The PDK used here is ASAP7 with modified .lib files: the timing, capacitance and power values were changed, while the .lef, .gds and wire RC files are unchanged. All results below are for the modified .lib, and differ from what the original PDK gives.

[src/rtl/bp_pkg.sv]
// Shared definitions for the branch resolve unit.
//   - PC_WIDTH_DEF : default PC / target width
//   - bp_state_e   : resolve FSM state encoding (RUN / FLUSH)
//   - queue entry layout helpers. An entry is packed as {pc, taken, target}:
//       target in [pw-1:0], taken at bit pw, pc in [2*pw:pw+1].
package bp_pkg;

  localparam int PC_WIDTH_DEF = 32;

  typedef enum logic {
    ST_RUN   = 1'b0,
    ST_FLUSH = 1'b1
  } bp_state_e;

  function automatic int ent_width(input int pw);
    return 2 * pw + 1;
  endfunction

  function automatic int ent_taken_bit(input int pw);
    return pw;
  endfunction

  function automatic int ent_pc_lsb(input int pw);
    return pw + 1;
  endfunction

endpackage

[src/rtl/pred_fifo.sv]
// In-flight prediction queue.
// Ports:
//   clk, reset      : clock, async active-high reset
//   push, din       : write din at the tail (dropped when full unless popping)
//   pop             : drop the head entry (ignored when empty)
//   flush           : empty the queue at the next edge; overrides push/pop
//   full, empty     : occupancy status
//   head            : oldest entry (undefined when empty)
module pred_fifo #(
  parameter int W         = 65,
  parameter int DEPTH     = 4,
  parameter int PTR_WIDTH = 2
) (
  input  logic         clk,
  input  logic         reset,
  input  logic         push,
  input  logic         pop,
  input  logic         flush,
  input  logic [W-1:0] din,
  output logic         full,
  output logic         empty,
  output logic [W-1:0] head
);

  logic [W-1:0]         mem [DEPTH];
  logic [PTR_WIDTH-1:0] wr_ptr, rd_ptr;
  logic [PTR_WIDTH:0]   count;
  logic                 wr, rd;

  assign full  = (count == (PTR_WIDTH+1)'(DEPTH));
  assign empty = (count == '0);
  assign rd    = pop && !empty;
  // A pop in the same cycle frees a slot, so push at full is legal then.
  assign wr    = push && (!full || rd);
  assign head  = mem[rd_ptr];

  always_ff @(posedge clk or posedge reset) begin
    if (reset) begin
      wr_ptr <= '0;
      rd_ptr <= '0;
      count  <= '0;
    end else if (flush) begin
      wr_ptr <= '0;
      rd_ptr <= '0;
      count  <= '0;
    end else begin
      if (wr) wr_ptr <= wr_ptr + PTR_WIDTH'(1);
      if (rd) rd_ptr <= rd_ptr + PTR_WIDTH'(1);
      case ({wr, rd})
        2'b10:   count <= count + (PTR_WIDTH+1)'(1);
        2'b01:   count <= count - (PTR_WIDTH+1)'(1);
        default: count <= count;
      endcase
    end
  end

  // Storage carries no reset; occupancy is tracked by the pointers/count.
  always_ff @(posedge clk) begin
    if (wr && !flush) mem[wr_ptr] <= din;
  end

endmodule

[src/rtl/branch_resolve_unit.sv]
// Branch resolve unit: queues fetch-time predictions, compares them with
// execute-stage outcomes, raises a one-cycle mispredict/redirect and keeps
// resolve statistics.
// Ports:
//   clk, reset                         : clock, async active-high reset
//   pred_push/pc/taken/target          : prediction from fetch
//   ex_valid/pc/taken/target           : resolution of the oldest branch
//   stall_fetch                        : queue full or flushing
//   actual_valid/taken/pc/target       : registered predictor/BTB update
//   mispredict, recover_pc             : one-cycle redirect pulse
//   order_err                          : sticky head-PC mismatch flag
//   branch_count, mispredict_count     : saturating statistics
module branch_resolve_unit
  import bp_pkg::*;
#(
  parameter int PC_WIDTH  = PC_WIDTH_DEF,
  parameter int DEPTH     = 4,
  parameter int PTR_WIDTH = 2,
  parameter int CNT_WIDTH = 16
) (
  input  logic                 clk,
  input  logic                 reset,
  input  logic                 pred_push,
  input  logic [PC_WIDTH-1:0]  pred_pc,
  input  logic                 pred_taken,
  input  logic [PC_WIDTH-1:0]  pred_target,
  input  logic                 ex_valid,
  input  logic [PC_WIDTH-1:0]  ex_pc,
  input  logic                 ex_taken,
  input  logic [PC_WIDTH-1:0]  ex_target,
  output logic                 stall_fetch,
  output logic                 actual_valid,
  output logic                 actual_taken,
  output logic [PC_WIDTH-1:0]  actual_pc,
  output logic [PC_WIDTH-1:0]  actual_target,
  output logic                 mispredict,
  output logic [PC_WIDTH-1:0]  recover_pc,
  output logic                 order_err,
  output logic [CNT_WIDTH-1:0] branch_count,
  output logic [CNT_WIDTH-1:0] mispredict_count
);

  localparam int EW  = ent_width(PC_WIDTH);
  localparam int TKN = ent_taken_bit(PC_WIDTH);
  localparam int PCL = ent_pc_lsb(PC_WIDTH);

  bp_state_e           state, state_nxt;
  logic                q_full, q_empty, q_push;
  logic [EW-1:0]       q_din, q_head;
  logic [PC_WIDTH-1:0] h_pc, h_target, redirect;
  logic                h_taken;
  logic                mis_det, pc_err;

  assign q_din    = {pred_pc, pred_taken, pred_target};
  assign h_pc     = q_head[PCL +: PC_WIDTH];
  assign h_taken  = q_head[TKN];
  assign h_target = q_head[PC_WIDTH-1:0];

  // Fetch pushes are wrong-path while flushing; a same-cycle mispredict
  // also discards the push through the queue's flush input.
  assign q_push = pred_push && (state == ST_RUN);

  pred_fifo #(
    .W         (EW),
    .DEPTH     (DEPTH),
    .PTR_WIDTH (PTR_WIDTH)
  ) u_fifo (
    .clk   (clk),
    .reset (reset),
    .push  (q_push),
    .pop   (ex_valid),
    .flush (mis_det),
    .din   (q_din),
    .full  (q_full),
    .empty (q_empty),
    .head  (q_head)
  );

  // Compare the outcome with the head prediction; an empty queue behaves
  // as an implicit not-taken prediction.
  always_comb begin
    mis_det = 1'b0;
    pc_err  = 1'b0;
    if (ex_valid) begin
      if (q_empty) begin
        mis_det = ex_taken;
      end else begin
        mis_det = (ex_taken != h_taken) || (ex_taken && (ex_target != h_target));
        pc_err  = (ex_pc != h_pc);
      end
    end
  end

  assign redirect = ex_taken ? ex_target : (ex_pc + PC_WIDTH'(4));

  // FSM: state register
  always_ff @(posedge clk or posedge reset) begin
    if (reset) state <= ST_RUN;
    else       state <= state_nxt;
  end

  // FSM: next state; FLUSH always lasts exactly one cycle
  always_comb begin
    state_nxt = state;
    case (state)
      ST_RUN:   if (mis_det) state_nxt = ST_FLUSH;
      ST_FLUSH: state_nxt = ST_RUN;
      default:  state_nxt = ST_RUN;
    endcase
  end

  // FSM: outputs
  always_comb begin
    stall_fetch = q_full || (state == ST_FLUSH);
  end

  // Registered update / redirect, zero whenever nothing resolved.
  always_ff @(posedge clk or posedge reset) begin
    if (reset) begin
      actual_valid  <= 1'b0;
      actual_taken  <= 1'b0;
      actual_pc     <= '0;
      actual_target <= '0;
      mispredict    <= 1'b0;
      recover_pc    <= '0;
    end else begin
      actual_valid  <= ex_valid;
      actual_taken  <= ex_valid && ex_taken;
      actual_pc     <= ex_valid ? ex_pc : '0;
      actual_target <= ex_valid ? ex_target : '0;
      mispredict    <= mis_det;
      recover_pc    <= mis_det ? redirect : '0;
    end
  end

  always_ff @(posedge clk or posedge reset) begin
    if (reset) begin
      order_err        <= 1'b0;
      branch_count     <= '0;
      mispredict_count <= '0;
    end else begin
      if (pc_err) order_err <= 1'b1;
      if (ex_valid && (branch_count != '1))
        branch_count <= branch_count + CNT_WIDTH'(1);
      if (mis_det && (mispredict_count != '1))
        mispredict_count <= mispredict_count + CNT_WIDTH'(1);
    end
  end

endmodule

[config.mk]
export PLATFORM = asap7
export DESIGN_NAME = branch_resolve_unit
export DESIGN_NICKNAME = d
export VERILOG_FILES = /design/src/rtl/bp_pkg.sv /design/src/rtl/pred_fifo.sv /design/src/rtl/branch_resolve_unit.sv
export SDC_FILE = /design/constraint.sdc
export NUM_CORES = 1
export LEC_CHECK = 0
export ABC_AREA = 1
export BUFFER_PORTS_ARGS = -buffer_cell BUFx2_ASAP7_75t_R
export CAP_MARGIN = 20
export CORE_ASPECT_RATIO = 1.1
export CORE_MARGIN = 0.75
export CORE_UTILIZATION = 30
export CORNER = TC
export CTS_BUF_LIST = BUFx16f_ASAP7_75t_R
export DETAILED_ROUTE_END_ITERATION = 7
export GPL_TIMING_DRIVEN = 0
export SYNTH_ARGS = -nofsm -noshare
export SYNTH_HDL_FRONTEND = slang
export SYNTH_SLANG_ARGS = --single-unit
export TC_NLDM_LIB_FILES = /design/modified/asap7sc7p5t_AO_RVT_TT_nldm_211120.lib /design/modified/asap7sc7p5t_INVBUF_RVT_TT_nldm_220122.lib /design/modified/asap7sc7p5t_OA_RVT_TT_nldm_211120.lib /design/modified/asap7sc7p5t_SIMPLE_RVT_TT_nldm_211120.lib /design/modified/asap7sc7p5t_SEQ_RVT_TT_nldm_220123.lib
[constraint.sdc]
# times in ps, capacitances in fF
create_clock -name clk -period 1460 [get_ports clk]
set_clock_uncertainty 10 [all_clocks]
set_input_delay 292 -clock clk [delete_from_list [all_inputs] [get_ports clk]]
set_output_delay 292 -clock clk [all_outputs]
set_load 2 [all_outputs]
[asap7_excerpts/config.mk]
# Some lines of asap7/config.mk
# A value set with ?= is a default, which the design's own settings replace.
export DONT_USE_CELLS          = *x1p*_ASAP7* *xp*_ASAP7*
export DONT_USE_CELLS          += SDF* ICG*
export IO_PLACER_H             ?= M4
export IO_PLACER_V             ?= M5
export PLACE_DENSITY ?= 0.60
export MIN_ROUTING_LAYER       ?= M2
export MIN_CLK_ROUTING_LAYER   ?= M4
export MAX_ROUTING_LAYER       ?= M7
[asap7_excerpts/tech.lef]
# Some lines of asap7/lef/asap7_tech_1x_201209.lef
LAYER M1
  TYPE ROUTING ;
  DIRECTION VERTICAL ;
  PITCH 0.036 ;
  WIDTH 0.018 ;
END M1
LAYER M2
  TYPE ROUTING ;
  DIRECTION HORIZONTAL ;
  WIDTH 0.018 ;
  PITCH 0.045 0.036 ;
END M2
LAYER M3
  TYPE ROUTING ;
  DIRECTION VERTICAL ;
  PITCH 0.036 ;
  WIDTH 0.018 ;
END M3
LAYER M4
  TYPE ROUTING ;
  DIRECTION HORIZONTAL ;
  PITCH 0.048 ;
  WIDTH 0.024 ;
END M4
LAYER M5
  TYPE ROUTING ;
  DIRECTION VERTICAL ;
  PITCH 0.048 ;
  WIDTH 0.024 ;
END M5
LAYER M6
  TYPE ROUTING ;
  DIRECTION HORIZONTAL ;
  PITCH 0.064 ;
  WIDTH 0.032 ;
END M6
LAYER M7
  TYPE ROUTING ;
  DIRECTION VERTICAL ;
  PITCH 0.064 ;
  WIDTH 0.032 ;
  TYPE ROUTING ;
  DIRECTION VERTICAL ;
END M7
# Some lines of asap7/lef/asap7sc7p5t_28_R_1x_220121a.lef
SITE asap7sc7p5t
  CLASS CORE ;
  SIZE 0.054 BY 0.270 ;
END asap7sc7p5t
[asap7_excerpts/setRC.tcl]
# Some lines of asap7/setRC.tcl
# kohm/um and fF/um, for estimates until the routed wires are extracted.
set_layer_rc -layer M2 -resistance 4.62311E-02 -capacitance 1.84542E-01
set_layer_rc -layer M3 -resistance 3.63251E-02 -capacitance 1.53955E-01
set_layer_rc -layer M4 -resistance 2.03083E-02 -capacitance 1.89434E-01
set_layer_rc -layer M5 -resistance 1.93005E-02 -capacitance 1.71593E-01
set_layer_rc -layer M6 -resistance 1.18619E-02 -capacitance 1.76146E-01
set_layer_rc -layer M7 -resistance 1.25311E-02 -capacitance 1.47030E-01
set_wire_rc -signal -resistance 3.23151E-02 -capacitance 1.73323E-01
set_wire_rc -clock -resistance 5.13971E-02 -capacitance 1.44549E-01
[asap7_excerpts/modified/cells.lib]
/* modified .lib (not the original values) */
/* An excerpt, not the whole library; the values are the modified ones that the flow read. It holds,
   for a selection of cell families, the type with the most instances after synthesis of the first
   run. It also covers part of the worst setup path after layout of the first run. Delay tables are
   given for some arcs of that path, cut to the rows and columns near its slews and loads. Of an
   arc's conditions, only those that set its delay on the path are kept. The other tables are
   samples, cut to their first index points. Units and nominal conditions, the same in each file,
   are given once. Everything else is left out. */
/* /design/modified/asap7sc7p5t_AO_RVT_TT_nldm_211120.lib (modified) */
library (asap7sc7p5t_AO_RVT_TT_nldm_211120) {
  delay_model : table_lookup;
  capacitive_load_unit (1,ff);
  leakage_power_unit : "1pW";
  time_unit : "1ps";
  voltage_unit : "1V";
  input_threshold_pct_fall : 50;
  input_threshold_pct_rise : 50;
  nom_voltage : 0.7;
  output_threshold_pct_fall : 50;
  output_threshold_pct_rise : 50;
  slew_lower_threshold_pct_fall : 10;
  slew_lower_threshold_pct_rise : 10;
  slew_upper_threshold_pct_fall : 90;
  slew_upper_threshold_pct_rise : 90;
  lu_table_template (delay_template_7x7_x1) {
    variable_1 : input_net_transition;
    variable_2 : total_output_net_capacitance;
  }
  cell (AO21x1_ASAP7_75t_R) {
    area : 0.08748;
    leakage_power () {
      value : 93.4264;
    }
    pin (Y) {
      direction : output;
      function : "(A1 * A2) + (B)";
      max_capacitance : 46.08;
    }
    pin (A1) {
      direction : input;
      capacitance : 0.689471;
    }
    pin (A2) {
      direction : input;
      capacitance : 0.706825;
    }
    pin (B) {
      direction : input;
      capacitance : 0.707714;
    }
  }
  cell (AOI211x1_ASAP7_75t_R) {
    area : 0.17496;
    pin (Y) {
      direction : output;
      function : "(!A1 * !B * !C) + (!A2 * !B * !C)";
      max_capacitance : 46.08;
      timing () {
        related_pin : "B";
        timing_sense : negative_unate;
        timing_type : combinational;
        when : "(!A1 * A2 * !C)";
        cell_rise (delay_template_7x7_x1) {
          index_1 ("10, 20, 40, 80");
          index_2 ("1.44, 2.88, 5.76");
          values ( \
            "15.3335, 22.324, 36.1893", \
            "17.4378, 24.4281, 38.2778", \
            "21.055, 28.6277, 42.5557", \
            "26.2684, 35.3745, 50.9213" \
          );
        }
      }
    }
    pin (A1) {
      direction : input;
      capacitance : 1.01848;
    }
    pin (A2) {
      direction : input;
      capacitance : 1.12227;
    }
    pin (B) {
      direction : input;
      capacitance : 1.09203;
    }
    pin (C) {
      direction : input;
      capacitance : 1.1956;
    }
  }
}
/* /design/modified/asap7sc7p5t_INVBUF_RVT_TT_nldm_220122.lib (modified) */
library (asap7sc7p5t_INVBUF_RVT_TT_nldm_211120) {
  lu_table_template (delay_template_7x7_x1) {
    variable_1 : input_net_transition;
    variable_2 : total_output_net_capacitance;
  }
  cell (BUFx2_ASAP7_75t_R) {
    area : 0.0729;
    leakage_power () {
      value : 122.783;
    }
    pin (Y) {
      direction : output;
      function : "A";
      max_capacitance : 92.16;
      timing () {
        related_pin : "A";
        timing_sense : positive_unate;
        timing_type : combinational;
        cell_rise (delay_template_7x7_x1) {
          index_1 ("5, 10, 20");
          index_2 ("1.44, 2.88, 5.76, 11.52, 23.04");
          values ( \
            "15.2538, 18.2403, 23.6219, 33.9249, 54.2659", \
            "16.855, 19.7787, 25.259, 35.5007, 55.8192", \
            "19.7649, 22.7083, 28.0662, 38.3055, 58.666" \
          );
        }
      }
    }
    pin (A) {
      direction : input;
      capacitance : 0.603735;
    }
  }
  cell (BUFx6f_ASAP7_75t_R) {
    area : 0.1458;
    pin (Y) {
      direction : output;
      function : "A";
      max_capacitance : 184.32;
      timing () {
        related_pin : "A";
        timing_sense : positive_unate;
        timing_type : combinational;
        cell_rise (delay_template_7x7_x1) {
          index_1 ("20, 40");
          index_2 ("5.76, 11.52, 23.04");
          values ( \
            "19.6977, 23.4721, 30.5382", \
            "24.1997, 28.0156, 35.1171" \
          );
        }
      }
    }
    pin (A) {
      direction : input;
      capacitance : 1.35924;
    }
  }
  cell (INVx1_ASAP7_75t_R) {
    area : 0.04374;
    leakage_power () {
      value : 80.3193;
    }
    pin (Y) {
      direction : output;
      function : "!A";
      max_capacitance : 46.08;
      timing () {
        related_pin : "A";
        timing_sense : negative_unate;
        timing_type : combinational;
        cell_fall (delay_template_7x7_x1) {
          index_1 ("20, 40");
          index_2 ("5.76, 11.52, 23.04");
          values ( \
            "25.2043, 42.2231, 76.0165", \
            "31.8946, 48.8261, 82.5639" \
          );
        }
      }
    }
    pin (A) {
      direction : input;
      capacitance : 0.576533;
    }
  }
}
/* /design/modified/asap7sc7p5t_OA_RVT_TT_nldm_211120.lib (modified) */
library (asap7sc7p5t_OA_RVT_TT_nldm_211120) {
  lu_table_template (delay_template_7x7_x1) {
    variable_1 : input_net_transition;
    variable_2 : total_output_net_capacitance;
  }
  cell (OAI21x1_ASAP7_75t_R) {
    area : 0.11664;
    leakage_power () {
      value : 102.262;
    }
    pin (Y) {
      direction : output;
      function : "(!A1 * !A2) + (!B)";
      max_capacitance : 46.08;
      timing () {
        related_pin : "A1";
        timing_sense : negative_unate;
        timing_type : combinational;
        cell_rise (delay_template_7x7_x1) {
          index_1 ("5, 10");
          index_2 ("0.72, 1.44, 2.88");
          values ( \
            "8.57523, 10.9406, 15.6349", \
            "9.83434, 12.2234, 16.9474" \
          );
        }
      }
    }
    pin (A1) {
      direction : input;
      capacitance : 1.46837;
    }
    pin (A2) {
      direction : input;
      capacitance : 1.2573;
    }
    pin (B) {
      direction : input;
      capacitance : 1.65091;
    }
  }
}
/* /design/modified/asap7sc7p5t_SIMPLE_RVT_TT_nldm_211120.lib (modified) */
library (asap7sc7p5t_SIMPLE_RVT_TT_nldm_211120) {
  lu_table_template (delay_template_7x7_x1) {
    variable_1 : input_net_transition;
    variable_2 : total_output_net_capacitance;
  }
  power_lut_template (power_template_7x7_x1) {
    variable_1 : input_transition_time;
    variable_2 : total_output_net_capacitance;
  }
  cell (AND2x2_ASAP7_75t_R) {
    area : 0.08748;
    leakage_power () {
      value : 193.224;
    }
    pin (Y) {
      direction : output;
      function : "(A * B)";
      max_capacitance : 92.16;
    }
    pin (A) {
      direction : input;
      capacitance : 0.483326;
    }
    pin (B) {
      direction : input;
      capacitance : 0.526322;
    }
  }
  cell (AND3x1_ASAP7_75t_R) {
    area : 0.08748;
    pin (Y) {
      direction : output;
      function : "(A * B * C)";
      max_capacitance : 46.08;
      timing () {
        related_pin : "A";
        timing_sense : positive_unate;
        timing_type : combinational;
        cell_rise (delay_template_7x7_x1) {
          index_1 ("20, 40");
          index_2 ("0.72, 1.44");
          values ( \
            "21.634, 24.7213", \
            "25.6785, 28.8585" \
          );
        }
      }
    }
    pin (A) {
      direction : input;
      capacitance : 0.589755;
    }
    pin (B) {
      direction : input;
      capacitance : 0.553015;
    }
    pin (C) {
      direction : input;
      capacitance : 0.55229;
    }
  }
  cell (NAND2x1_ASAP7_75t_R) {
    area : 0.08748;
    leakage_power () {
      value : 104.921;
    }
    pin (Y) {
      direction : output;
      function : "(!A) + (!B)";
      max_capacitance : 46.08;
      timing () {
        related_pin : "A";
        timing_sense : negative_unate;
        timing_type : combinational;
        cell_rise (delay_template_7x7_x1) {
          index_1 ("5, 10");
          index_2 ("0.72, 1.44, 2.88");
          values ( \
            "7.26397, 9.33891, 13.386", \
            "8.46475, 10.6078, 14.6413" \
          );
        }
      }
      internal_power () {
        related_pin : "B";
        rise_power (power_template_7x7_x1) {
          index_1 ("5, 10, 20");
          index_2 ("0.72, 1.44, 2.88");
          values ( \
            "0.224918, 0.233865, 0.241112", \
            "0.21607, 0.22308, 0.231188", \
            "0.207316, 0.21265, 0.220729" \
          );
        }
      }
    }
    pin (A) {
      direction : input;
      capacitance : 1.04959;
    }
    pin (B) {
      direction : input;
      capacitance : 1.04975;
    }
  }
  cell (NOR2x1_ASAP7_75t_R) {
    area : 0.08748;
    leakage_power () {
      value : 68.1121;
    }
    pin (Y) {
      direction : output;
      function : "(!A * !B)";
      max_capacitance : 46.08;
      timing () {
        related_pin : "B";
        timing_sense : negative_unate;
        timing_type : combinational;
        cell_fall (delay_template_7x7_x1) {
          index_1 ("5, 10, 20");
          index_2 ("2.88, 5.76");
          values ( \
            "8.9706, 14.6868", \
            "10.0313, 15.725", \
            "12.1189, 17.8724" \
          );
        }
      }
      internal_power () {
        related_pin : "B";
        rise_power (power_template_7x7_x1) {
          index_1 ("5, 10");
          index_2 ("0.72, 1.44, 2.88");
          values ( \
            "0.19843, 0.202319, 0.205114", \
            "0.192139, 0.198123, 0.199783" \
          );
        }
      }
    }
    pin (A) {
      direction : input;
      capacitance : 1.24169;
    }
    pin (B) {
      direction : input;
      capacitance : 1.2613;
    }
  }
  cell (OR3x1_ASAP7_75t_R) {
    area : 0.08748;
    leakage_power () {
      value : 162.998;
    }
    pin (Y) {
      direction : output;
      function : "(A) + (B) + (C)";
      max_capacitance : 46.08;
      timing () {
        related_pin : "A";
        timing_sense : positive_unate;
        timing_type : combinational;
        cell_rise (delay_template_7x7_x1) {
          index_1 ("5, 10, 20");
          index_2 ("0.72, 1.44, 2.88");
          values ( \
            "9.71243, 11.9464, 16.1919", \
            "10.9357, 13.1655, 17.4177", \
            "13.0344, 15.2696, 19.5265" \
          );
        }
      }
    }
    pin (A) {
      direction : input;
      capacitance : 0.715726;
    }
    pin (B) {
      direction : input;
      capacitance : 0.669205;
    }
    pin (C) {
      direction : input;
      capacitance : 0.669551;
    }
  }
  cell (TIEHIx1_ASAP7_75t_R) {
    area : 0.04374;
    leakage_power () {
      value : 1.02589;
    }
    pin (H) {
      direction : output;
      function : "1";
    }
  }
  cell (XOR2x2_ASAP7_75t_R) {
    area : 0.16038;
    leakage_power () {
      value : 256.046;
    }
    pin (Y) {
      direction : output;
      function : "(A * !B) + (!A * B)";
      max_capacitance : 92.16;
      timing () {
        related_pin : "A";
        timing_sense : positive_unate;
        timing_type : combinational;
        when : "!B";
        cell_rise (delay_template_7x7_x1) {
          index_1 ("5, 10, 20");
          index_2 ("1.44, 2.88, 5.76");
          values ( \
            "18.3659, 21.4806, 26.8188", \
            "19.3276, 22.4403, 27.7784", \
            "21.111, 24.2091, 29.5286" \
          );
        }
      }
    }
    pin (A) {
      direction : input;
      capacitance : 1.04055;
    }
    pin (B) {
      direction : input;
      capacitance : 1.0984;
    }
  }
}
/* /design/modified/asap7sc7p5t_SEQ_RVT_TT_nldm_220123.lib (modified) */
library (asap7sc7p5t_SEQ_RVT_TT_nldm_220123) {
  lu_table_template (delay_template_7x7) {
    variable_1 : input_net_transition;
    variable_2 : total_output_net_capacitance;
  }
  power_lut_template (passive_power_template_7x1) {
    variable_1 : input_transition_time;
  }
  cell (DFFHQNx1_ASAP7_75t_R) {
    area : 0.2916;
    leakage_power () {
      value : 186.087;
    }
    pin (QN) {
      direction : output;
      function : "IQN";
      max_capacitance : 46.08;
      timing () {
        related_pin : "CLK";
        timing_sense : non_unate;
        timing_type : rising_edge;
        cell_rise (delay_template_7x7) {
          index_1 ("5, 10");
          index_2 ("0.72, 1.44");
          values ( \
            "52.043, 57.4519", \
            "53.9585, 59.3736" \
          );
        }
      }
    }
    pin (CLK) {
      direction : input;
      capacitance : 0.588673;
      internal_power () {
        when : "(!D * !QN)";
        fall_power (passive_power_template_7x1) {
          index_1 ("5, 10");
          values ( \
            "0.401686, 0.399284" \
          );
        }
      }
    }
    pin (D) {
      direction : input;
      capacitance : 0.692939;
    }
    ff (IQN,IQNN) {
      clocked_on : "CLK";
      next_state : "!D";
    }
  }
}
# results with the modified .lib
After elaboration in Yosys (flattened, before gate mapping) --
Memory sizes are Yosys's and may differ from the RTL's. Index checks and enable logic that the tools add are counted.
Operators by class: mux-type cells 18, eq/ne operators 8, reductions and logical operators 18, bitwise gates (word level) 1, add/subtract/negate cells 7
Operators with widths (count):
- 2-to-1 mux 32 bit | 4
- inequality test 32 bit | 2
- adder 16 x 1 -> 16 bit (second input constant) | 2
- adder 32 x 3 -> 32 bit (second input constant) | 1
- inequality test 16 bit (second input constant) | 2
- logical AND 1 bit | 8
- 2-to-1 mux 2 bit | 4
- 2-to-1 mux 1 bit | 7
- case mux 3 bit (2 select lines) | 1
- adder 2 x 1 -> 2 bit (second input constant) | 2
- nonzero test 2 bit | 2
- adder 3 x 1 -> 3 bit (second input constant) | 1
- == test 3 bit (second input constant) | 1
- zero test 1 bit | 3
- zero test 3 bit | 1
- logical OR 1 bit | 3
- 2-to-1 mux 3 bit | 1
- nonzero test 3 bit | 1
- subtractor 3 x 1 -> 3 bit (second input constant) | 1
- == test 2 x 1 -> 1 bit (second input constant) | 1
- == test 2 bit (second input constant) | 1
- case mux 1 bit (2 select lines) | 1
- inequality test 1 bit | 1
- NOT 1 bit | 1
Storage, ports and cells: register bits 140, memory bits (writable) 260, memories 1, input bits 134, output and inout port bits 133, word-level logic and storage cells 66
Memories:
- u_fifo.mem | words 4, width 65, read ports 1, clocked after Yosys merged registers in 0, write ports 1, RTL line pred_fifo.sv:25 | logic [W-1:0] mem [DEPTH];

Depth between registers and ports, before layout --
Gate-level depths: netlist of the first run. An unclocked memory read counts as a cell.
depth in word-level cells 10, gate-level depth with buffers 19, gate-level depth less buffers 16

Hierarchy --
From an unflattened synthesis of the first run, not the netlist that was laid out.
Unflattened totals: cell total of the unflattened synthesis 2184, area total of the unflattened synthesis 301.748 µm²
By module, submodules not included:
- pred_fifo | cells an instance 1280, area an instance 180.296 µm², sequential area each 78.470 µm², instances 1
- branch_resolve_unit | cells an instance 904, area an instance 121.451 µm², sequential area each 50.418 µm², instances 1

Worst setup path after synthesis of the first run --
OpenSTA, ideal clock, no wires.
kind input -> register, start point input ex_taken, end point register recover_pc[23], arrival 508.7 ps, setup time 29.7 ps, stages 14, buffers on the path 3, data required time 1420.3 ps, slack 911.6 ps, cells stage by stage BUFx2 -> INVx1 -> NOR2x1 -> NAND3x1 -> NOR2x1 -> NAND2x1 -> NOR2x1 -> NAND2x1 -> NOR3x1 -> NOR2x2 -> BUFx6f -> INVx4 -> BUFx4f -> AOI211x1
On the way: word-level cells in the longest chain between the ends 5, elaborated cells between the ends (all ways) 7, those cells by class eq/ne (1); mux (4); reduce/logical (2)
Ends and longest elaborated chain:
- start, declared | RTL line branch_resolve_unit.sv:29 | input logic ex_taken,
- inequality test 1 bit or logical AND 1 bit (tied branches) | RTL line branch_resolve_unit.sv:88 | mis_det = (ex_taken != h_taken) || (ex_taken && (ex_target != h_target));
- logical OR 1 bit | RTL line branch_resolve_unit.sv:88
- 2-to-1 mux 1 bit | RTL line branch_resolve_unit.sv:85 | if (q_empty) begin
- 2-to-1 mux 1 bit | RTL line branch_resolve_unit.sv:84 | if (ex_valid) begin
- 2-to-1 mux 32 bit * | RTL line branch_resolve_unit.sv:132 | recover_pc <= mis_det ? redirect : '0;
- end signal, assigned | RTL line branch_resolve_unit.sv:132
- end, declared | RTL line branch_resolve_unit.sv:37 | output logic [PC_WIDTH-1:0] recover_pc,
Every way passes the cells marked *; elsewhere a longest branch is shown, timed or not. A chain may end at the register's enable or synchronous reset.

Worst setup path after layout of the first run --
start point input ex_valid, end point register recover_pc[11]
On the way: word-level cells in the longest chain between the ends 2
Ends and longest elaborated chain:
- start, declared | RTL line branch_resolve_unit.sv:27 | input logic ex_valid,
- 2-to-1 mux 1 bit | RTL line branch_resolve_unit.sv:84
- 2-to-1 mux 32 bit | RTL line branch_resolve_unit.sv:132
Every way passes these cells.

Use of the excerpt's cells after synthesis of the first run --
Instances and area:
- NOR2x1 | count 877, area of all instances 76.720 µm²
- INVx1 | count 481, area of all instances 21.039 µm²
- NAND2x1 | count 284, area of all instances 24.844 µm²
- DFFHQNx1 | count 260, area of all instances 75.816 µm²
- BUFx2 | count 118, area of all instances 8.602 µm²
- AO21x1 | count 112, area of all instances 9.798 µm²
- XOR2x2 | count 61, area of all instances 9.783 µm²
- AND2x2 | count 27, area of all instances 2.362 µm²
- AND3x1 | count 26, area of all instances 2.274 µm²
- OAI21x1 | count 23, area of all instances 2.683 µm²
- OR3x1 | count 21, area of all instances 1.837 µm²
- AOI211x1 | count 20, area of all instances 3.499 µm²
- BUFx6f | count 10, area of all instances 1.458 µm²
- TIEHIx1 | count 1, area of all instances 0.044 µm²
- types not in the excerpt (25) | count 631, area of all instances 125.942 µm²
- total | count 2952, area of all instances 366.702 µm²

Worst setup path after layout of the first run, arc by arc --
With extracted wires. A load is pins plus wire; the timer also models wire resistance, so a delay can differ from the table's value at that load.
Launch: kind input -> register, arrival at the input port 292.0 ps
Arc by arc:
- BUFx2 | pins A to Y, transitions rise to rise, input wire delay 0.1 ps, slew at the input 0.2 ps, load capacitance 1.48 fF, arc delay 13.8 ps
- BUFx2 | pins A to Y, transitions rise to rise, input wire delay 0.1 ps, slew at the input 9.6 ps, load capacitance 6.87 fF, arc delay 26.4 ps
- INVx1 | pins A to Y, transitions rise to fall, input wire delay 1.4 ps, slew at the input 31.9 ps, load capacitance 14.00 fF, arc delay 51.1 ps
- NOR2x1 | pins A to Y, transitions fall to rise, input wire delay 5.3 ps, slew at the input 97.1 ps, load capacitance 3.63 fF, arc delay 24.4 ps
- AND3x1 | pins A to Y, transitions rise to rise, input wire delay 0.2 ps, slew at the input 30.4 ps, load capacitance 1.30 fF, arc delay 26.2 ps
- NOR2x1 | pins B to Y, transitions rise to fall, input wire delay 0.1 ps, slew at the input 14.9 ps, load capacitance 3.96 fF, arc delay 13.1 ps
- NOR2x2 | pins A to Y, transitions fall to rise, input wire delay 0.3 ps, slew at the input 21.0 ps, load capacitance 11.59 fF, arc delay 19.8 ps
- BUFx6f | pins A to Y, transitions rise to rise, input wire delay 3.1 ps, slew at the input 37.1 ps, load capacitance 11.99 fF, arc delay 26.1 ps
- INVx4 | pins A to Y, transitions rise to fall, input wire delay 4.1 ps, slew at the input 24.6 ps, load capacitance 11.41 fF, arc delay 16.9 ps
- BUFx4f | pins A to Y, transitions fall to fall, input wire delay 0.2 ps, slew at the input 23.7 ps, load capacitance 12.74 fF, arc delay 28.4 ps
- AOI211x1 | pins B to Y, transitions fall to rise, input wire delay 1.8 ps, slew at the input 26.0 ps, load capacitance 3.41 fF, arc delay 27.8 ps
End of the path: arrival 583.9 ps, data required time 1490.0 ps, slack 906.0 ps

# results with the modified .lib
==> run metrics, run 1 <==
Rel. slew slack between 60% and 70%; DR pass1 iterations 4; r2r endpoint recover_pc[11]; grt total ovfl 0; Clock Path Buffers 3; CTS tree done; GRT M3 Usage between 10% and 20%; Power Dens Cells 4145 nW/um2; min Tclk post-route between 500 and 600 ps; first-pass GRT wire length 14320 um; WL M4 between 1000 and 1500 um; Iter 0 DRT Violations around 400; worst hold path class flop to flop; Root Driver BUFx16f; Hold Path Origin branch_count[15]; clk slew on worst S/H paths 18 ps; Worst VDD drop 1.710 mV; hold_buf cts 0; DRC Markers 0; Mapped Cells around 3000; ys async rst share 35.00%; FMAX between 1500 and 2000 MHz; Top Usage Layer GRT M2; Place WS between 800 and 900 ps; area grow syn2layout 11.30%; M3 Wirelength 4897 um; Die Wd between 30 and 40 um; global routing usage on M2 between 20% and 30%; Clk Latency, worst-skew pair 74 ps; Worst Hold End branch_count[15]; CP arrival approximately 580 ps; # rows roughly 140; Post-CTS Setup Inserts 0; Yosys top cell by area NOR2x1; multi-input gate area in the final layout around 190 um2; count of filler cells inserted in the layout 5866; final-stage net count between 3000 and 4000; setup ws final 906.0 ps; num ports 267; pin count of the biggest net entering global routing 49; final max-slew violation count 0; share of layout cells above drive strength 1 between 15 and 20%; die area about 1300 um2; Antenna Nets Post-Route 0; outcome complete, no violations; sequential share of the synthesized area between 30% and 40%; FF/Latch Area between 100 and 150 um2; Vias 24120; syn avg cell area 0.1242 um2; Power, Total roughly 0.0017 W; CP required 1490 ps; Placed Area approximately 400 um2; Hold Path Stages 1; Synth Flop Type DFFHQNx1; post-synth cell types 39; diode count 0; Period Utilization, post-route roughly 38%; GP Congestion 0.5930; Synth Register Bits 400; DP HPWL around 8000 um; max cap viols 0; Max FO, Critical Path 10; vias in the first global route about 21000; total track usage 9.221%; # resized after CTS 0; M4 track demand over resource between 3 and 4%; total wire length 10430 um; Vias/cell about 6.6; YS warnings 1; M2 WL roughly 4200 um; die height between 30 and 40 um; worst slew pin tran roughly 120 ps; LEAKAGE around 260 nW; post-synth top area share between 20% and 30%; Core Region 1214 um2; Fin Hold WS 47.04 ps; Fin Setup TNS 0 ps; Cell Area, Synth 366.7 um2; number of H-tree levels 1; Final Hold Vio Count 0; worst r2r path cells 16; CP Capture Type flop; Area contributors post-synth NOR2x1 (21%), DFFHQNx1 (21%), DFFASRHQNx1 (14%); Setup CP Type primary input to flop; clock sink total 400; R2R Setup Slk 1011 ps; RSZ-0062 raised after global routing false; Critical Path Start Type primary input; port bufs 200; post-route cell area between 400 and 500 um2; Num CTS Buffers 23; Initial Util a little under a third; WL/cell 2.838 um; Crit Reg-Reg Startpoint u_fifo.rd_ptr[1]; final setup vio count 0
## logic make-up after synthesis
| kind of cell | Yosys count | share of synthesized area [%] |
|---|---|---|
| and+or+nand+nor | 1568 | 43.68 |
| other | 1 | 0.01193 |
| AOI/OAI and AO/OA | 217 | 6.370 |
| xor gates and xnor gates | 62 | 2.712 |
| buffers and inverters | 704 | 12.08 |
| DFF | 400 | 35.15 |
## cell type report
cell class	count	area share (%)
clock buffers	23	1.808
flip-flops and latches	400	31.58
tie cells	140	1.500
clock inverters	18	0.5394
inverters	485	5.248
repair buffers	203	3.894
well taps	338	2.415
plain buffers	219	5.612
multi-input cells	1847	47.41
## how the worst max path moves through the flow
stage	startpoint	to	slack [ps]	cells after the start
final	ex_valid	recover_pc[11]	906	11
after global routing	ex_valid	recover_pc[11]	900	11
after global placement	reset	actual_target[24]	585	2
after floorplan	reset	actual_pc[0]	733	1
after CTS	ex_valid	recover_pc[11]	914	11
after detailed placement	ex_valid	recover_pc[11]	837	11
## metrics by stage
step,utilization [%],instances
3_3_place_gp,32.71,3629
3_5_place_dp,32.82,3632
4_1_cts,33.61,3673
5_1_grt,33.61,3673
6_report,33.61,3673
2_1_floorplan,-,3091
## cells in the mapped netlist (2+ instances only)
cell type / number
NAND3x1: 22
OR3x1: 21
DFFASRHQNx1: 140
NOR2x1: 877
NOR3x1: 292
OR2x2: 14
BUFx3: 34
OA22x2: 2
AOI21x1: 31
AO21x1: 112
XOR2x2: 61
DFFHQNx1: 260
OR4x1: 2
BUFx4: 9
INVx1: 481
BUFx4f: 16
AO22x1: 5
BUFx6f: 10
AOI211x1: 20
AOI22x1: 4
BUFx5: 9
OAI22x1: 4
AND2x2: 27
BUFx12f: 23
NAND2x1: 284
OAI21x1: 23
OA21x2: 15
AND3x1: 26
BUFx2: 118
## registers in the layout (all words and copies together), names as in the netlist
| name | cells |
|---|---|
| u_fifo.rd_ptr | 2 |
| u_fifo.mem | 260 |
| mispredict | 1 |
| actual_taken | 1 |
| actual_valid | 1 |
| u_fifo.count | 3 |
| actual_pc | 32 |
| mispredict_count | 16 |
| actual_target | 32 |
| state | 1 |
| order_err | 1 |
| recover_pc | 32 |
| u_fifo.wr_ptr | 2 |
| branch_count | 16 |
## power breakdown
group	switching, W	leakage (nW)	total (W)	internal [W]
combinational	0.000681	181	0.00100	0.000321
clock	0.000145	14.0	0.000245	0.0000997
sequential	0.0000780	66.3	0.000444	0.000366
## placed cells by master, fill, tap and decap left out, types with 4 or more instances in the layout
cell | netlist | routed
XOR2x2 | 61 | 61
BUFx6f | 10 | 10
BUFx5 | 9 | 9
OR2x2 | 14 | 14
OAI21x1 | 23 | 23
OR3x1 | 21 | 21
NAND3x1 | 22 | 22
NOR2x1 | 877 | 877
AO21x1 | 112 | 112
AO22x1 | 5 | 5
BUFx16f | 0 | 23
INVx3 | 1 | 4
BUFx4 | 9 | 9
BUFx4f | 16 | 16
DFFHQNx1 | 260 | 260
AOI211x1 | 20 | 20
AND3x1 | 26 | 26
BUFx12f | 23 | 23
OAI22x1 | 4 | 4
BUFx3 | 34 | 34
INVx1 | 481 | 483
OA21x2 | 15 | 15
NAND2x1 | 284 | 284
AOI21x1 | 31 | 31
AND2x2 | 27 | 27
BUFx2 | 118 | 318
NOR3x1 | 292 | 292
TIEHIx1 | 1 | 140
DFFASRHQNx1 | 140 | 140
AOI22x1 | 4 | 4
## worst max-delay path, cell delays in order
cell and delay (ps):
BUFx2 14, BUFx2 26, INVx1 51, NOR2x1 24
AND3x1 26, NOR2x1 13, NOR2x2 20, BUFx6f 26
INVx4 17, BUFx4f 28, AOI211x1 28
## metal layers
layer | vias to the layer above | share of wire (%)
M7 | - | 0
M6 | 0 | 0
M5 | 2 | 3.2
M4 | 180 | 9.9
M3 | 1203 | 47
M2 | 13350 | 40
M1 | 9383 | -
(Power assumes the default switching activity.)
==> inputs of run 2 (changes only) <==
--- a/config.mk
+++ b/config.mk
@@ -5,7 +5,7 @@
 export SDC_FILE = /design/constraint.sdc
 export NUM_CORES = 1
 export LEC_CHECK = 0
-export ABC_AREA = 1
+export ABC_AREA = 0
 export BUFFER_PORTS_ARGS = -buffer_cell BUFx2_ASAP7_75t_R
 export CAP_MARGIN = 20
 export CORE_ASPECT_RATIO = 1.1
==> constraint.sdc (replaced) <==
# times in ps, capacitances in fF
create_clock -name clk -period 510 [get_ports clk]
set_clock_uncertainty 10 [all_clocks]
set_input_delay 102 -clock clk [delete_from_list [all_inputs] [get_ports clk]]
set_output_delay 102 -clock clk [all_outputs]
set_load 2 [all_outputs]
# results with the modified .lib
==> run 2 against run 1 <==
Effect of this change: final cell count decreased by 18%; register-to-register slack got worse by 970 ps; utilization up 1.3 points; count of clock-buffer cells in the layout stayed put.
==> run metrics, run 2 <==
outcome complete, no violations (unchanged); CP arrival 511 ps (was 584 ps); Worst VDD drop 3.608 mV (was 1.710 mV); WL M4 942 um (was 1035 um); Iter 0 DRT Violations 516 (was 397); Vias 21040 (was 24120); CP delay by family, top buffers and inverters (unchanged); Top Usage Layer GRT M2 (unchanged); Root Driver BUFx16f (unchanged); LEAKAGE 260.0 nW (was 261.3 nW); first-pass GRT wire length 11850 um (was 14320 um); num ports 267 (unchanged); CTS tree done (unchanged); Reg with most FFs u_fifo.mem (unchanged); count of filler cells inserted in the layout 4690 (was 5866); clk slew on worst S/H paths 18 ps (about the same); share of layout cells above drive strength 1 36.72% (was 17.57%); DR pass1 iterations 4 (unchanged); area grow syn2layout 15.30% (was 11.30%); diode count 0 (unchanged); Power Dens Cells 11320 nW/um2 (was 4145 nW/um2); Die Wd 31.14 um (was 34.83 um); FMAX approximately 2100 MHz; DP HPWL 6562 um (was 8090 um); Critical Path Start Type flop (was primary input); Placed Area 325.2 um2 (was 398.6 um2); Worst path depth 11 (unchanged); vias in the first global route 18320 (was 21170); M4 track demand over resource 3.503% (was 3.136%); final-stage net count 2812 (was 3453); port bufs 262 (was 200); Synth top cells by count INVx1 (422), AND3x1 (286), DFFHQNx1 (260) (was NOR2x1 (877), INVx1 (481), NOR3x1 (292)); worst r2r path cells 11 (was 16); global routing usage on M2 21.21% (was 21.12%); most frequent cells in the layout INVx1 (427), BUFx2 (343), AND3x1 (286) (was NOR2x1 (877), INVx1 (483), BUFx2 (318)); Worst Path Buf+Inv 4 (was 6); Synth Flop Type DFFHQNx1 (unchanged); post-synth top area share 26.15% (was 20.92%); Post-CTS Setup Inserts 0 (unchanged); sequential share of the synthesized area 44.46% (was 35.15%); Initial Util 30.24% (was 30.20%); most common cell after layout, fill and taps aside INVx1 (was NOR2x1); Antenna Nets Post-Route 0 (unchanged); M3 Wirelength 3885 um (was 4897 um); WL/cell 2.841 um (was 2.838 um); Clock Path Buffers 3 (unchanged); CP max stage delay 91 ps (was 51 ps); max cap viols 0 (unchanged); GRT M3 Usage 18.19% (was 18.65%); total track usage 9.310% (was 9.221%); cell with the largest stage delay on the worst path DFFASRHQNx1 (was INVx1); Fin Hold WS 22.23 ps (was 47.04 ps); Setup CP Type flop to flop (was primary input to flop); worst slew pin tran 96.83 ps (was 120.9 ps); ys async rst share 35.00% (unchanged); CP required 549 ps (was 1490 ps); clock sink total 400 (unchanged); grt total ovfl 0 (unchanged); Cell Area, Synth 289.9 um2 (was 366.7 um2); die area 1062 um2 (was 1330 um2); post-synth cell types 39 (unchanged); Core Region 958.8 um2 (was 1214 um2); Place WS 49.23 ps (was 836.9 ps); min Tclk post-route 472.2 ps; Num CTS Buffers 23 (unchanged); post-route cell area 334.3 um2 (was 408.2 um2); Area contributors post-synth DFFHQNx1 (26%), DFFASRHQNx1 (18%), AND3x1 (8.6%) (was NOR2x1 (21%), DFFHQNx1 (21%), DFFASRHQNx1 (14%)); syn avg cell area 0.1289 um2 (was 0.1242 um2); DRC Markers 0 (unchanged); final setup vio count 0 (unchanged); setup ws final 37.77 ps (was 906.0 ps); number of H-tree levels 1 (unchanged); max FFs per register 260 (unchanged); most frequent CP cell AND4x1; Synth Register Bits 400 (unchanged); worst hold path class primary input to asynchronous set/reset pin (was flop to flop); Rel. slew slack 69.74% (was 62.21%); # resized after CTS 0 (unchanged); final max-slew violation count 0 (unchanged); crit path launch u_fifo.rd_ptr[0] (was ex_valid); # rows 120 (was 135); Vias/cell 7.026 (was 6.567); pin count of the biggest net entering global routing 51 (was 49); Fin Setup TNS 0 ps (unchanged); Final Hold Vio Count 0 (unchanged); hold_buf cts 0 (unchanged); crit path cell chain BUFx3 > BUFx3 > OA211x2 > OAI21x1 > AND4x1 > AND4x1 > AND4x1 > AO21x2 > BUFx3 > BUFx2 > AND4x1 (was BUFx2 > BUFx2 > INVx1 > NOR2x1 > AND3x1 > NOR2x1 > NOR2x2 > BUFx6f > INVx4 > BUFx4f > AOI211x1); RSZ-0062 raised after global routing false (unchanged); Max FO, Critical Path 10 (unchanged); Crit Reg-Reg Startpoint u_fifo.rd_ptr[0] (was u_fifo.rd_ptr[1]); Yosys top cell by area DFFHQNx1 (was NOR2x1); Mapped Cells 2249 (was 2952); total wire length 8506 um (was 10430 um); Clk Latency, worst-skew pair 74 ps (about the same); M2 WL 3298 um (was 4157 um); top-count cell post-synth INVx1 (was NOR2x1); Period Utilization, post-route roughly 93%; CP Capture Type flop (unchanged); YS warnings 1 (unchanged); GP Congestion 0.5955 (was 0.5930); die height 34.10 um (was 38.17 um)
[run 2: cell types whose count changed in the layout (fill, tap and decap cells not counted), moves of 72 or more]
cell / before / now
AND2x2: 27 / 99
NOR2x1: 877 / 49
AO21x2: 0 / 201
OA211x2: 0 / 110
NOR3x1: 292 / 1
NAND2x1: 284 / 123
AND3x1: 26 / 286
[run 2: cell type report]
cell class | instances | area (um2) | area share [%]
inverter | 425 | 18.68 | 5.587
tap | 301 | 8.777 | 2.626
sequential | 400 | 128.9 | 38.56
multi-input combinational | 1269 | 127.2 | 38.05
buffer | 154 | 15.18 | 4.540
clock buffer | 23 | 7.377 | 2.207
clock inverter | 17 | 1.677 | 0.5016
timing repair buffer | 265 | 20.41 | 6.106
tie | 140 | 6.124 | 1.832
[run 2: cells by family after synthesis]
kind of cell,count (synthesis),share of synthesized area [%]
AO/OA/AOI/OAI,520,18.43
XOR/XNOR,90,4.979
buffers and inverters,579,11.66
AND/OR/NAND/NOR,659,20.46
other,1,0.01509
flip-flops,400,44.46
[run 2: per-layer routing]
metal | up-vias | share of wire (%)
M7 | - | 0
M6 | 0 | 0
M5 | 0 | 4.5
M4 | 166 | 11
M3 | 1236 | 46
M2 | 11650 | 39
M1 | 7987 | -
[run 2: stage by stage]
stage	utilization [%]	power (W)	instances
2_1_floorplan	-	0.002754	2388
3_3_place_gp	33.78	0.003108	2951
3_5_place_dp	33.92	0.003120	2954
4_1_cts	34.87	0.003783	2994
5_1_grt	34.87	0.003910	2994
6_report	34.87	0.003786	2994
[run 2: worst register-to-register path, stage by stage, from the launching register on]
cell,delay [ps]
DFFASRHQNx1,91
BUFx3,42
BUFx3,39
OA211x2,38
OAI21x1,13
AND4x1,25
AND4x1,29
AND4x1,26
AO21x2,21
BUFx3,25
BUFx2,55
AND4x1,36
[run 2: power by group]
group	internal (W)	switching, W	total, W
logic	0.000851	0.00108	0.00193
registers	0.00101	0.000175	0.00118
clock network	0.000279	0.000394	0.000673
total	0.00214	0.00165	0.00379
[run 2: final timing paths]
| path | endpoint | slack [ps] |
|---|---|---|
| setup reg to reg | u_fifo.count[2] | 38 |
| hold / removal | branch_count[5] | 22 |
| max in group asynchronous | mispredict_count[11] | 297 |
| min in group clk | actual_valid | 26 |
| setup / recovery | u_fifo.count[2] | 38 |
| hold reg to reg | u_fifo.mem[0][48] | 56 |
==> inputs of run 3 (changes only) <==
--- a/config.mk
+++ b/config.mk
@@ -10,11 +10,12 @@
 export CAP_MARGIN = 20
 export CORE_ASPECT_RATIO = 1.1
 export CORE_MARGIN = 0.75
-export CORE_UTILIZATION = 30
+export CORE_UTILIZATION = 53
 export CORNER = TC
 export CTS_BUF_LIST = BUFx16f_ASAP7_75t_R
 export DETAILED_ROUTE_END_ITERATION = 7
 export GPL_TIMING_DRIVEN = 0
+export PLACE_DENSITY = 0.78
 export SYNTH_ARGS = -nofsm -noshare
 export SYNTH_HDL_FRONTEND = slang
 export SYNTH_SLANG_ARGS = --single-unit
==> constraint.sdc (replaced) <==
# times in ps, capacitances in fF
create_clock -name clk -period 412 [get_ports clk]
set_clock_uncertainty 10 [all_clocks]
set_input_delay 82.4 -clock clk [delete_from_list [all_inputs] [get_ports clk]]
set_output_delay 82.4 -clock clk [all_outputs]
set_load 2 [all_outputs]
# results with the modified .lib
==> run 3 against run 2 <==
Effect of this change: the run now ends with negative setup slack unresolved; critical path type unchanged; clock power rose by 26%; first-iteration DRC count rose by 18%; register-to-register slack got worse by 77 ps; via count rose by 5.1%; global-route usage rose by 5.0 points; count of clock-buffer cells in the layout rose by 1; hold slack got worse by 14 ps; setup slack got worse by 77 ps; non-clock buffer count rose by 30; critical path depth rose by 3.
==> run metrics, run 3 (synthesis gave the netlist of run 2 again) <==
outcome complete, but fails checks (was complete, no violations); failing checks negative setup slack; # rows 90 (was 120); first-pass GRT wire length 11000 um (was 11850 um); Clock Path Buffers 3 (unchanged); final setup vio count 313 (was 0); final-stage net count 2841 (was 2812); CP Capture Type flop (unchanged); worst hold path class primary input to flop (was primary input to asynchronous set/reset pin); port bufs 262 (unchanged); GP Congestion 0.6106 (was 0.5955); multi-input gate area in the final layout 127.2 um2 (about the same); DR pass1 iterations 4 (unchanged); share of layout cells above drive strength 1 37.72% (was 36.72%); count of filler cells inserted in the layout 2650 (was 4690); internal cell power 0.002780 W (was 0.002137 W); CP required 457 ps (was 549 ps); cell with the largest stage delay on the worst path DFFASRHQNx1 (unchanged); DP HPWL 5706 um (was 6562 um); Core Region 540.6 um2 (was 958.8 um2); worst slew pin tran 97.32 ps (was 96.83 ps); most frequent CP cell BUFx12f (was AND4x1); most common cell after layout, fill and taps aside INVx1 (unchanged); Power, Total 0.004874 W (was 0.003786 W); Num CTS Buffers 22 (was 23); Period Utilization, post-route 109.5% (was 92.59%); Iter 0 DRT Violations 611 (was 516); number of H-tree levels 1 (unchanged); setup ws final -39.09 ps (was 37.77 ps); Post-Place Cells 2832 (was 2954); LEAKAGE 282.7 nW (was 260.0 nW); part of the power in registers 30.0% (was 31.2%); CTS tree done (unchanged); Clk Latency, worst-skew pair 73 ps (was 74 ps); num ports 267 (unchanged); pin count of the biggest net entering global routing 57 (was 51); Rel. slew slack 69.59% (was 69.74%); final max-slew violation count 0 (unchanged); grt total ovfl 0 (unchanged); crit path cell chain BUFx6f > BUFx12f > BUFx12f > OA211x2 > AO21x1 > XNOR2x2 > AND5x1 > AND5x1 > AO21x2 > BUFx12f > BUFx12f > BUFx6f > AND3x1 > AO21x2 (was BUFx3 > BUFx3 > OA211x2 > OAI21x1 > AND4x1 > AND4x1 > AND4x1 > AO21x2 > BUFx3 > BUFx2 > AND4x1); Comb pwr share 52.5% (was 51.0%); Switching Fraction 42.96% (was 43.53%); Vias 22120 (was 21040); area grow syn2layout 17.93% (was 15.30%); clk slew on worst S/H paths 18 ps (about the same); final core utilization 63.24% (was 34.87%); diode count 0 (unchanged); Setup CP Type flop to flop (unchanged); die area 619.5 um2 (was 1062 um2); Vias/cell 7.619 (was 7.026); vias in the first global route 19670 (was 18320); CP delay by family, top buffers and inverters (unchanged); most frequent cells in the layout INVx1 (421), BUFx2 (331), AND3x1 (286) (was INVx1 (427), BUFx2 (343), AND3x1 (286)); P_sw 0.002094 W (was 0.001648 W); die height 26.03 um (was 34.10 um); Antenna Nets Post-Route 0 (unchanged); Power Dens Cells 14250 nW/um2 (was 11320 nW/um2); max FFs per register 260 (unchanged); total wire length 7841 um (was 8506 um); Worst Path Buf+Inv 6 (was 4); CP max stage delay 69 ps (was 91 ps); clock share of power 17.5% (was 17.8%); Reg with most FFs u_fifo.mem (unchanged); Die Wd 23.80 um (was 31.14 um); min Tclk post-route 451.1 ps (was 472.2 ps); CP arrival 497 ps (was 511 ps); Final Hold Vio Count 0 (unchanged); RSZ-0062 raised after global routing true (was false); max cap viols 0 (unchanged); Fin Setup TNS -9215 ps (was 0 ps); clock sink total 400 (unchanged); WL/cell 2.701 um (was 2.841 um); Critical Path Start Type flop (unchanged); FF/Latch Area 128.9 um2 (unchanged); Initial Util 53.63% (was 30.24%); DRC Markers 0 (unchanged); hold_buf cts 0 (unchanged); Worst VDD drop 5.338 mV (was 3.608 mV); Fin Hold WS 8.164 ps (was 22.23 ps); Root Driver BUFx16f (unchanged); FMAX 2217 MHz (was 2118 MHz); total track usage 14.34% (was 9.310%); Max FO, Critical Path 10 (unchanged); Layout Cells excl Fill 2903 (was 2994)
run 3: changes by cell type in the layout (fill, tap and decap cells not counted), sizes merged:
cell | before | now
CKINVDC | 2 | 1
BUF | 442 | 473
run 3: cell type report:
cell class                      instances  share of cell area [%]
Sequential cell                       400                   37.70
Tap cell                              180                   1.535
Clock inverter                         16                  0.4861
Tie cell                              140                   1.791
Timing Repair Buffer                  295                   7.390
Inverter                              425                   5.467
Buffer                                154                   6.179
Multi-Input combinational cell       1269                   37.21
Clock buffer                           24                   2.252
run 3: power by group through the flow:
| stage | Clock (W) | Sequential (W) | Combinational (W) |
|---|---|---|---|
| final | 0.000851 | 0.00146 | 0.00256 |
| after global routing | 0.000881 | 0.00148 | 0.00263 |
| after CTS | 0.000847 | 0.00146 | 0.00239 |
| after detailed placement | 0 | 0.00149 | 0.00234 |
| after global placement | 0 | 0.00148 | 0.00232 |
| after floorplan | 0 | 0.00146 | 0.00195 |
run 3: final timing paths:
path | from | end | slack (ps) | depth (start not counted)
max | u_fifo.rd_ptr[0] | u_fifo.mem[0][19] | -39 | 14
max reg2reg | u_fifo.rd_ptr[0] | u_fifo.mem[0][19] | -39 | 14
min in group asynchronous | reset | actual_pc[25] | 14 | 2
min | ex_valid | actual_valid | 8 | 1
min reg2reg | u_fifo.mem[0][55] | u_fifo.mem[0][55] | 56 | 2
max in group asynchronous | reset | actual_target[16] | 235 | 4
run 3: what timing repair did:
action                                  4_1_cts  5_1_grt
resized for setup                            35      118
setup buffers                                 3        3
gates cloned                                  2       23
pin swaps                                     0       16
endpoints found under the setup margin      313      312
hold endpoints to repair                      0        0
run 3: metal layers:
metal  share of wire (%)  global-route usage (%)  wire length, um
M3                    49                   30.61             3865
M7                     0                       0                0
M6                 0.013                       0                1
M5                   2.9                   2.551              229
M4                    16                   4.562             1222
M2                    32                   32.01             2522
run 3: metrics by stage:
stage | setup slack [ps] | instance area (um2)
after floorplan | 8.580 | 296.0
after global placement | -52.57 | 320.4
after detailed placement | -55.45 | 321.3
after CTS | -24.24 | 332.5
after global routing | -42.92 | 341.9
final | -39.09 | 341.9
